**src/rtl/clk_div_bank.sv**
```systemverilog
// clk_div_bank: bank of NUM_CH programmable integer clock dividers sharing clock I.
//
// Ports:
//   I        single clock; state updates on its rising edge (N=1 gate on falling edge)
//   CLR_N    asynchronous active-low reset
//   CE       per-channel run enable, asynchronous to I, synchronised internally
//   ALIGN    synchronous phase restart of all running channels
//   DIV_WE   divisor write strobe, DIV_SEL selects the channel, DIV_VAL the value
//   O        divided clock outputs (registered, or I gated for a divisor of 1)
//   TC       high during the last cycle of each period
//   RUN      channel-running status
//   DIV_ACK  one-cycle pulse when a pending divisor takes effect
module clk_div_bank #(
    parameter int unsigned NUM_CH         = 4,
    parameter int unsigned DIV_WIDTH      = 8,
    parameter int unsigned DEFAULT_DIV    = 2,
    parameter int unsigned CE_SYNC_STAGES = 2,
    localparam int unsigned SEL_W         = (NUM_CH > 1) ? $clog2(NUM_CH) : 1
) (
    input  logic                 I,
    input  logic                 CLR_N,
    input  logic [NUM_CH-1:0]    CE,
    input  logic                 ALIGN,
    input  logic                 DIV_WE,
    input  logic [SEL_W-1:0]     DIV_SEL,
    input  logic [DIV_WIDTH-1:0] DIV_VAL,
    output logic [NUM_CH-1:0]    O,
    output logic [NUM_CH-1:0]    TC,
    output logic [NUM_CH-1:0]    RUN,
    output logic [NUM_CH-1:0]    DIV_ACK
);

    localparam int unsigned NSYNC = CE_SYNC_STAGES + 1;
    localparam logic [DIV_WIDTH-1:0] ONE = DIV_WIDTH'(1);
    localparam logic [DIV_WIDTH-1:0] DEF_DIV =
        (DEFAULT_DIV == 0) ? ONE : DIV_WIDTH'(DEFAULT_DIV);

    // CE synchroniser: stage NSYNC-1 is the value the channels act on.
    logic [NUM_CH-1:0] sync_q [NSYNC];
    logic [NUM_CH-1:0] sync_d [NSYNC];
    logic [NUM_CH-1:0] ce_s;

    always_comb begin
        sync_d[0] = CE;
        for (int k = 1; k < int'(NSYNC); k++) begin
            sync_d[k] = sync_q[k-1];
        end
    end

    always_ff @(posedge I or negedge CLR_N) begin
        if (!CLR_N) begin
            for (int k = 0; k < int'(NSYNC); k++) begin
                sync_q[k] <= '0;
            end
        end else begin
            for (int k = 0; k < int'(NSYNC); k++) begin
                sync_q[k] <= sync_d[k];
            end
        end
    end

    assign ce_s = sync_q[NSYNC-1];

    // Per-channel state.
    logic [DIV_WIDTH-1:0] n_q   [NUM_CH];
    logic [DIV_WIDTH-1:0] n_d   [NUM_CH];
    logic [DIV_WIDTH-1:0] p_q   [NUM_CH];
    logic [DIV_WIDTH-1:0] p_d   [NUM_CH];
    logic [DIV_WIDTH-1:0] cnt_q [NUM_CH];
    logic [DIV_WIDTH-1:0] cnt_d [NUM_CH];
    logic [NUM_CH-1:0]    pend_q, pend_d;
    logic [NUM_CH-1:0]    run_q,  run_d;
    logic [NUM_CH-1:0]    o_q,    o_d;
    logic [NUM_CH-1:0]    ack_q,  ack_d;
    logic [NUM_CH-1:0]    g_q;

    logic [DIV_WIDTH-1:0] wr_val;
    assign wr_val = (DIV_VAL == '0) ? ONE : DIV_VAL;

    always_comb begin
        logic                 wr_hit;
        logic                 pend_v;
        logic [DIV_WIDTH-1:0] pval_v;
        logic                 wrap;
        logic                 apply;
        logic [DIV_WIDTH:0]   half;

        pend_d = pend_q;
        run_d  = run_q;
        o_d    = o_q;
        ack_d  = '0;
        wr_hit = 1'b0;
        pend_v = 1'b0;
        pval_v = '0;
        wrap   = 1'b0;
        apply  = 1'b0;
        half   = '0;
        for (int c = 0; c < int'(NUM_CH); c++) begin
            // A write landing on the apply edge is folded in, so the newest value wins.
            wr_hit = DIV_WE && (DIV_SEL == SEL_W'(c));
            pend_v = pend_q[c] | wr_hit;
            pval_v = wr_hit ? wr_val : p_q[c];
            wrap   = (cnt_q[c] == n_q[c] - ONE);
            half   = ({1'b0, n_q[c]} + 1'b1) >> 1;
            apply  = 1'b0;

            n_d[c]    = n_q[c];
            p_d[c]    = pval_v;
            pend_d[c] = pend_v;
            cnt_d[c]  = cnt_q[c];

            if (!run_q[c]) begin
                apply    = 1'b1;
                cnt_d[c] = '0;
                run_d[c] = ce_s[c];
                o_d[c]   = ce_s[c];
            end else if (ALIGN) begin
                // Restart takes precedence over wrap and over a pending stop.
                apply    = 1'b1;
                cnt_d[c] = '0;
                o_d[c]   = 1'b1;
            end else if (wrap) begin
                apply    = 1'b1;
                cnt_d[c] = '0;
                run_d[c] = ce_s[c];
                o_d[c]   = ce_s[c];
            end else begin
                cnt_d[c] = cnt_q[c] + ONE;
                o_d[c]   = ({1'b0, cnt_d[c]} < half);
            end

            if (apply && pend_v) begin
                n_d[c]    = pval_v;
                pend_d[c] = 1'b0;
                ack_d[c]  = 1'b1;
            end
        end
    end

    always_ff @(posedge I or negedge CLR_N) begin
        if (!CLR_N) begin
            for (int c = 0; c < int'(NUM_CH); c++) begin
                n_q[c]   <= DEF_DIV;
                p_q[c]   <= DEF_DIV;
                cnt_q[c] <= '0;
            end
            pend_q <= '0;
            run_q  <= '0;
            o_q    <= '0;
            ack_q  <= '0;
        end else begin
            for (int c = 0; c < int'(NUM_CH); c++) begin
                n_q[c]   <= n_d[c];
                p_q[c]   <= p_d[c];
                cnt_q[c] <= cnt_d[c];
            end
            pend_q <= pend_d;
            run_q  <= run_d;
            o_q    <= o_d;
            ack_q  <= ack_d;
        end
    end

    // Gate for divide-by-1: sampled while I is low so I AND g never chops a pulse.
    always_ff @(negedge I or negedge CLR_N) begin
        if (!CLR_N) begin
            g_q <= '0;
        end else begin
            g_q <= run_q;
        end
    end

    always_comb begin
        O  = '0;
        TC = '0;
        for (int c = 0; c < int'(NUM_CH); c++) begin
            O[c]  = (n_q[c] == ONE) ? (I & g_q[c]) : o_q[c];
            TC[c] = run_q[c] & (cnt_q[c] == n_q[c] - ONE);
        end
    end

    assign RUN     = run_q;
    assign DIV_ACK = ack_q;

endmodule
```
**config.mk**
```make
export PLATFORM = asap7
export DESIGN_NAME = clk_div_bank
export DESIGN_NICKNAME = d
export VERILOG_FILES = /design/src/rtl/clk_div_bank.sv
export SDC_FILE = /design/constraint.sdc
export NUM_CORES = 1
export LEC_CHECK = 0
export ABC_CLOCK_PERIOD_IN_PS = 670
export BUFFER_PORTS_ARGS = -buffer_cell BUFx2_ASAP7_75t_R
export CAP_MARGIN = 40
export CORE_MARGIN = 2
export CORE_UTILIZATION = 60
export CORNER = BC
export CTS_BUF_LIST = BUFx8_ASAP7_75t_R
export DETAILED_ROUTE_END_ITERATION = 8
export PLACE_DENSITY = 0.76
export REMOVE_ABC_BUFFERS = 1
export SETUP_SLACK_MARGIN = 40.0
export SYNTH_ARGS = -nofsm -noshare
export SYNTH_HDL_FRONTEND = slang
export SYNTH_SLANG_ARGS = --single-unit
```
**constraint.sdc**
```tcl
# times in ps, capacitances in fF
create_clock -name I -period 670 [get_ports I]
set_clock_uncertainty 10 [all_clocks]
set_input_delay 134 -clock I [delete_from_list [all_inputs] [get_ports I]]
set_output_delay 134 -clock I [all_outputs]
set_load 5 [all_outputs]
```
=== Word-level counts from Yosys, hierarchy flattened ===
Cells that the tools add are included.

* Add/subtract/negate cells: 12
* $mul: 0
* Divide/modulo/power cells: 0
* Order comparisons: 4
* Equality and inequality tests: 11
* Shifts and indexed selects: 0
* Mux-type cells: 65
* Bitwise gates (word level): 12
* Reductions and logical operators: 10

{| class="wikitable"
|+ Operator list
! cell !! number
|-
| $mux 8 || 17
|-
| $mux 1 || 48
|-
| $add 8x1->9 const B || 4
|-
| $add 8x1->8 const B || 4
|-
| $eq 8x1->1 const B || 4
|-
| $eq 8x8->1 || 4
|-
| $lt 8x8->1 || 4
|-
| $sub 8x1->8 const B || 4
|-
| $and 1x1->1 || 8
|-
| $logic_and 1x1->1 || 8
|-
| $logic_not 8->1 || 1
|-
| $eq 2x2->1 const B || 2
|-
| $or 1x1->1 || 4
|-
| $eq 2x1->1 const B || 1
|-
| $logic_not 2->1 || 1
|}

* Register bits: 128
* Latch bits: 0
* Bits in writable memories: 0
* Memory bits (read-only): 0
* Bits of input ports: 18
* Output and inout port bits: 16
* Word-level logic and storage cells: 134
* Memories kept: 0

=== Longest topological paths before layout ===
Gate-level depths: netlist of run 1.

* Depth in word-level cells: 7
* Gate-level depth with buffers: 10
* Gate-level depth less buffers: 8

==> impl_metrics.yaml, run 1 <==
placed_design:
  post_dp_cell_area_sq_um: 124
  hpwl_microns: 1520
  io_buffers: 33
  dp_cells: 1029
  gp_congestion: 0.565
sta:
  whs_ps: 19.1
  setup_tns_ps: 0
  rsz0062_at_grt: "no"
  hold_viol_final: 0
  setup_viol: 0
  slew_viol_final: 0
  tightest_slew_ps: 127
  maxSlewHeadroom: 0.603
final_layout:
  final_util: 0.673
  drive_above_1_share: 0.307
  n_antenna_cell: 0
  multi_input_area_sq_um: 61.3
  post-route-cell-area_sq_um: 129
  final_cell_count_no_fill: 1067
  area_growth_pct: 9.34
  nFillCells: 1005
  nNetsFinal: 971
  seqCellArea_sq_um: 48.5
routing:
  drt-total-wl_microns: 2100
  drc: 0
  vias: 7845
  wl_per_cell_microns: 1.97
  via_per_inst: 7.35
  postRouteAntennaNets: 0
  wl_m3_microns: 1100
  wl_m4_microns: 183
  drtPass1Iterations: 4
  m2Wirelength_microns: 782
  dr.first_iter.drc_count: 224
floorplan:
  initial_core_util: 0.615
  rows: 51
  fp.dieW_microns: 18.0
  core_sq_um: 192
  ios: 34
  die_y_microns: 18.0
  dieArea_sq_um: 325
clock_network:
  numCtsBuffers: 17
  cts.clk_slew.worst_paths_ps: 13
  root_buffer: "BUFx8"
  cts-htree-levels: 4
  cts_tree: "done"
  postCtsSetupRepairBufs: 0
  postCtsHoldBufs: 0
  clockBufferDepth: 2
  insertion_delay_ps: 49
power_and_ir_drop:
  power_density_nw_per_um2: 7360
  p_leak_nw: 68.6
  ir_worst_vdd_mv: 2.28
global_routing:
  grt-ovfl-total: 0
  grt_max_degree: 63
  grt_pass1_vias: 7249
  track_usage: 0.0790
  grt_pass1_wl_microns: 3450
flow_run:
  drv_cap: 0
yosys:
  synth_top_flop_cell: "DFFASRHQNx1"
  yosysMostFrequentCell: "DFFASRHQNx1"
  yosysTopAreaCellShare: 0.411
  synth_warnings: 1
  syn_avg_cell_area_sq_um: 0.144
  synthTopCellsByArea: "DFFASRHQNx1 (41%), XNOR2x2 (6.4%), OA21x2 (5.4%)"
  synthTopCellsByCount: "DFFASRHQNx1 (128), INVx1 (70), OA21x2 (62), AO21x1 (58), NAND2x1 (58)"
  yosysTopAreaCell: "DFFASRHQNx1"
  syn_inst: 819
  syn_area_sq_um: 118
  yosysUniqueCellTypes: 46
  synthArstFlopShare: 1.00
  synth_seq_cells: 128
  yosysSeqAreaShare: 0.411
status:
  status: "completed"
worst_setup_path:
  critical_path.max_stage_delay_ps: 37
  endpoint_kind: "primary output"
  crit_slowest_cell: "DFFASRHQNx1"
  critPathKind: "reg -> out"
  crit_chain: "OR3x1, OAI21x1, BUFx2"
  critPathMaxFanout: 1
  regToRegSetupSlack_ps: 240
  cp_data_arrival_time_ps: 480
  critical_path_required_ps: 526
  start_kind: "flop"
min_path:
  hold_path.class: "reg -> reg"
[flip-flops by register name, summed over array words and instances (netlist names)]
signal and cells:
p_q 32, g_q 4, o_q 4, pend_q 4, ce_s 4, n_q 32, sync_d 8, cnt_q 32
RUN 4, DIV_ACK 4
[worst max-delay path, delay by kind of cell (launching register included)]
family,cells,cell delay (ps)
flip-flops,1,37
AND/OR/NAND/NOR,1,24
AO/OA/AOI/OAI,1,6
buffers and inverters,1,21
[cells in the final DEF (no fill, tap or decap), types with 37 or more instances in the layout]
cell type and n:
DFFASRHQNx1 128, TIEHIx1 128, INVx1 80, OA21x2 62, NAND2x1 58, AO21x1 58, XNOR2x2 47, AND2x2 46
OR3x1 42, NOR2x1 37
[cell families (layout without fill, tap and decap cells)]
group / after synthesis / after routing / share of synthesized area
AND/OR/NAND/NOR: 281 / 281 / 0.223
AO/OA/AOI/OAI: 207 / 207 / 0.194
flip-flops: 128 / 128 / 0.411
buffers and inverters: 127 / 146 / 0.0692
XOR/XNOR: 72 / 72 / 0.0982
adder cells (fa/ha/maj): 3 / 3 / 0.00334
other: 1 / 128 / 0.000371
[power by group]
| part | switching (mW) | total (mW) | leakage (nW) | internal [mW] |
|---|---|---|---|---|
| Clock | 0.124 | 0.269 | 5.00 | 0.145 |
| Sequential | 0.0821 | 0.367 | 14.9 | 0.284 |
| Combinational | 0.130 | 0.314 | 48.7 | 0.184 |
| Total | 0.336 | 0.950 | 68.6 | 0.614 |
[worst paths after layout]
path	start	to	cells after the start
worst max-delay path	g_q[3]	O[3]	3
worst min-delay path	sync_d[3]	ce_s[3]	1
worst max register to register	RUN[1]	g_q[1]	1
worst min register to register	sync_d[3]	ce_s[3]	1
max in group asynchronous	CLR_N	g_q[0]	1
min in group asynchronous	CLR_N	cnt_q[15]	1
[metal layers]
layer | share of wire | GRT usage | vias up
M1 | - | - | 2939
M2 | 0.37 | 0.180 | 4432
M3 | 0.52 | 0.165 | 431
M4 | 0.087 | 0.0246 | 43
M5 | 0.016 | 0.0154 | 0
M6 | 0 | 0 | 0
M7 | 0 | 0 | -
[cell type report]
cell class                      instances  area share
Multi-Input combinational cell        563       0.475
Sequential cell                       128       0.376
Tie cell                              128      0.0434
Clock buffer                           24      0.0296
Inverter                               70      0.0240
Tap cell                              102      0.0231
Timing Repair Buffer                   33      0.0206
Clock inverter                         19     0.00848
[stage by stage]
step / worst slack, ps / total power [mW]
after floorplan: 120 / 0.646
after global placement: 106 / 0.683
after detailed placement: 105 / 0.690
after CTS: 44.7 / 0.950
after global routing: 40.4 / 0.978
final: 46.2 / 0.950
[what timing repair did]
item | 4_1_cts | 5_1_grt
setup endpoints to repair | 0 | 4
gates resized for setup | 0 | 2
hold endpoints to repair | 0 | 0
Note: power is estimated with default switching activity, not from simulation.
==> run 2, diff against run 1 <==
- ABC_CLOCK_PERIOD_IN_PS: 670 -> 800
- CORE_ASPECT_RATIO: unset -> 2
- clock period: 670 -> 800 ps (I/O delays scaled with it)
==> run 2 against run 1 <==
  * Non-clock buffer count is 1 higher
  * Cell count rose by 4.1%
  * Setup slack gained 38 ps
  * Largest power group unchanged
  * Via count is 2.1% lower
  * Global-route usage is 0.18 points higher
  * Design area rose by 1.0%
==> impl_metrics.yaml, run 2 (synthesized netlist as in run 1, its figures left out) <==
global_routing:
  grt_pass1_wl_microns: 3570
  grt_pass1_vias: 7472
  grt-ovfl-total: 0
  track_usage: 0.0808
  grt_max_degree: 55
final_layout:
  layout_common_cells: "DFFASRHQNx1 (128), TIEHIx1 (128), INVx1 (77)"
  n_antenna_cell: 0
  nFillCells: 1003
  area_growth_pct: 10.5
  reg_top3: "cnt_q x32, n_q x32, p_q x32"
  drive_above_1_share: 0.311
  final_util: 0.682
  nNetsFinal: 972
floorplan:
  dieArea_sq_um: 332
  core_sq_um: 191
  ios: 34
  initial_core_util: 0.618
  rows: 72
  die_y_microns: 23.8
  fp.dieW_microns: 13.9
worst_setup_path:
  endpoint_kind: "primary output"
  critPathMaxFanout: 1
  crit_start: "g_q[3]"
  crit_chain: "OR3x1, OAI21x1, BUFx2"
  reg2reg_depth: 1
  r2r_start: "RUN[1]"
  critical_path_required_ps: 630
  crit_slowest_cell: "DFFASRHQNx1"
  critPathKind: "reg -> out"
  cp_data_arrival_time_ps: 546
  start_kind: "flop"
  critical_path.max_stage_delay_ps: 37
sta:
  hold_viol_final: 0
  maxSlewHeadroom: 0.601
  tightest_slew_ps: 128
  setup_tns_ps: 0
  rsz0062_at_grt: "no"
  slew_viol_final: 0
  setup_viol: 0
routing:
  wl_m3_microns: 1290
  drt-total-wl_microns: 2150
  drc: 0
  m2Wirelength_microns: 682
  postRouteAntennaNets: 0
  dr.first_iter.drc_count: 214
  via_per_inst: 6.91
  wl_m4_microns: 131
  vias: 7681
  drtPass1Iterations: 4
  wl_per_cell_microns: 1.94
clock_network:
  postCtsSetupRepairBufs: 0
  clockBufferDepth: 2
  insertion_delay_ps: 49
  root_buffer: "BUFx8"
  cts-htree-levels: 4
  cts.clk_slew.worst_paths_ps: 13
  numCtsBuffers: 17
  postCtsHoldBufs: 0
  cts_tree: "done"
  ctsResizeCount: 0
status:
  status: "completed"
placed_design:
  gp_congestion: 0.542
  hpwl_microns: 1640
  io_buffers: 33
min_path:
  hold_path.class: "reg -> reg"
  holdCritStartpoint: "sync_d[0]"
  whs_path_depth: 1
power_and_ir_drop:
  ir_worst_vdd_mv: 2.18
  power_density_nw_per_um2: 6050
  p_leak_nw: 68.6
flow_run:
  drv_cap: 0
run 2: changes by cell type in the layout (fill, tap and decap cells not counted), sizes merged:
| cell | delta |
|---|---|
| INV | +4 |
| BUF | -2 |
run 2: area by class of cell:
class / instances / area [sq um] / area share
timing repair buffer: 34 / 2.92 / 0.0224
clock buffer: 21 / 3.27 / 0.0251
tap: 144 / 4.20 / 0.0322
tie: 128 / 5.60 / 0.0430
multi-input combinational: 563 / 61.3 / 0.470
clock inverter: 23 / 1.49 / 0.0114
sequential: 128 / 48.5 / 0.372
inverter: 70 / 3.09 / 0.0237
run 2: worst paths after layout:
kind / slack [ps] / end
min in group asynchronous: 111 / o_q[2]
worst max-delay path: 84 / O[3]
max in group asynchronous: 246 / g_q[3]
worst min-delay path: 19 / ce_s[0]
worst min register to register: 19 / ce_s[0]
worst max register to register: 303 / g_q[1]
run 2: where the power goes:
part / leakage [nW] / switching (mW) / internal (mW)
logic: 48.9 / 0.110 / 0.155
clock network: 4.75 / 0.110 / 0.108
registers: 14.9 / 0.0677 / 0.238
run 2: metal layers:
| metal | GRT usage | vias to the layer above | part of all wire |
|---|---|---|---|
| M7 | 0 | - | 0 |
| M6 | 0 | 0 | 0 |
| M5 | 0.0209 | 0 | 0.021 |
| M4 | 0.0201 | 51 | 0.061 |
| M3 | 0.197 | 344 | 0.60 |
| M2 | 0.148 | 4346 | 0.32 |
| M1 | - | 2940 | - |
run 2: worst max-delay path: cells and delay by family (launching register included):
kind	cells	cell delay, ps
AOI/OAI and AO/OA	1	7
buffers and inverters	1	21
DFF	1	37
and+or+nand+nor	1	24
run 2: stage by stage:
stage	std cells	setup WS (ps)	instance area (sq um)	power [mW]	hold slack, ps
detailed placement	1071	144	126	0.578	21.3
global placement	1069	145	125	0.572	21.0
finish	1111	84.2	130	0.789	19.0
CTS	1110	82.0	130	0.789	19.3
floorplan	890	159	119	0.541	20.8
global route	1111	77.5	130	0.814	20.3
==> run 3, diff against run 2 <==
- CELL_PAD_IN_SITES_DETAIL_PLACEMENT: unset -> 1
- CELL_PAD_IN_SITES_GLOBAL_PLACEMENT: unset -> 2
- CORE_UTILIZATION: 60 -> 48
- PLACE_DENSITY: 0.76 -> 0.85
==> run 3 against run 2 <==
  * Highest routed layer unchanged
  * Sequential cell count unchanged
  * Core utilization down 14 points
  * Critical path depth unchanged
  * Critical endpoint unchanged
  * Critical path type unchanged
==> impl_metrics.yaml, run 3 (synthesized netlist as in run 1, its figures left out) <==
global_routing:
  grt_max_degree: 52
  track_usage: 0.0740
  grt-ovfl-total: 0
  grt_pass1_vias: 7669
  grt_pass1_wl_microns: 3810
final_layout:
  layout_common_cells: "DFFASRHQNx1 (128), TIEHIx1 (128), INVx1 (77)"
  reg_top3: "cnt_q x32, n_q x32, p_q x32"
  n_antenna_cell: 0
  nFillCells: 1695
  drive_above_1_share: 0.311
  post-route-cell-area_sq_um: 131
  nNetsFinal: 971
  final_cell_count_no_fill: 1128
  area_growth_pct: 10.9
status:
  status: "completed"
routing:
  dr.first_iter.drc_count: 204
  drt-total-wl_microns: 2390
  postRouteAntennaNets: 0
  vias: 7731
  drtPass1Iterations: 4
  wl_per_cell_microns: 2.12
  drc: 0
  via_per_inst: 6.85
clock_network:
  insertion_delay_ps: 49
  cts.clk_slew.worst_paths_ps: 12
  root_buffer: "BUFx8"
  cts-htree-levels: 4
  postCtsHoldBufs: 0
  numCtsBuffers: 17
  ctsResizeCount: 0
  postCtsSetupRepairBufs: 0
  cts_tree: "done"
  clockBufferDepth: 2
floorplan:
  core_sq_um: 241
  rows: 81
  ios: 34
  dieArea_sq_um: 395
  initial_core_util: 0.490
  die_y_microns: 26.2
  fp.dieW_microns: 15.1
worst_setup_path:
  critical_path.max_stage_delay_ps: 37
  start_kind: "flop"
  critical_path_required_ps: 630
  endpoint_kind: "primary output"
  critPathMaxFanout: 1
  critPathKind: "reg -> out"
  cp_data_arrival_time_ps: 547
  cpLargestDelayFamily: "flip-flops"
  crit_chain: "OR3x1, OAI21x1, BUFx2"
  crit_slowest_cell: "DFFASRHQNx1"
  crit_buf_inv: 1
sta:
  whs_ps: 19.2
  setup_viol: 0
  setup_slack_ps: 82.9
  maxSlewHeadroom: 0.598
  tightest_slew_ps: 129
  setup_tns_ps: 0
  hold_viol_final: 0
  slew_viol_final: 0
  rsz0062_at_grt: "no"
placed_design:
  hpwl_microns: 1820
  post_dp_cell_area_sq_um: 126
  io_buffers: 33
  dp_cells: 1089
  gp_congestion: 0.536
  pre_cts_slack_ps: 145
min_path:
  hold_path.class: "reg -> reg"
flow_run:
  drv_cap: 0
power_and_ir_drop:
  p_leak_nw: 68.6
  power_density_nw_per_um2: 6160
  ir_worst_vdd_mv: 2.42
[run 3: changes by cell type in the layout (fill, tap and decap cells not counted), sizes merged]
| cell | delta |
|---|---|
| BUF | +2 |
| INV | -3 |
[run 3: through the flow]
step,utilization,power [mW]
after floorplan,-,0.541
after global placement,0.522,0.575
after detailed placement,0.524,0.582
after CTS,0.543,0.810
after global routing,0.543,0.834
final,0.543,0.806
[run 3: path summary, 6_finish.rpt]
path	start	endpoint	slack [ps]	depth (start not counted)
setup reg to reg	RUN[1]	g_q[1]	302	1
setup / recovery	g_q[3]	O[3]	83	3
max in group asynchronous	CLR_N	g_q[0]	253	1
min in group asynchronous	CLR_N	cnt_q[15]	110	1
hold reg to reg	sync_d[0]	ce_s[0]	19	1
hold / removal	sync_d[0]	ce_s[0]	19	1
[run 3: where the power goes]
part	internal (mW)	leakage [nW]	switching, mW
Combinational	0.154	48.6	0.111
Sequential	0.238	14.9	0.0686
Clock	0.124	5.09	0.111
Total	0.516	68.6	0.290
[run 3: final cells by class]
cell class	count	area [sq um]	share of cell area
repair buffers	33	2.60	0.0198
flip-flops and latches	128	48.5	0.371
well taps	162	4.72	0.0361
multi-input cells	563	61.3	0.468
inverters	70	3.09	0.0236
clock buffers	24	3.79	0.0290
clock inverters	20	1.30	0.00991
tie cells	128	5.60	0.0428
[run 3: per-layer routing]
| layer | global-route usage | routed length (microns) | vias up |
|---|---|---|---|
| M5 | 0.0221 | 56 | 0 |
| M4 | 0.0211 | 139 | 49 |
| M7 | 0 | 0 | - |
| M6 | 0 | 0 | 0 |
| M2 | 0.134 | 791 | 4465 |
| M3 | 0.177 | 1400 | 279 |
| M1 | - | - | 2938 |
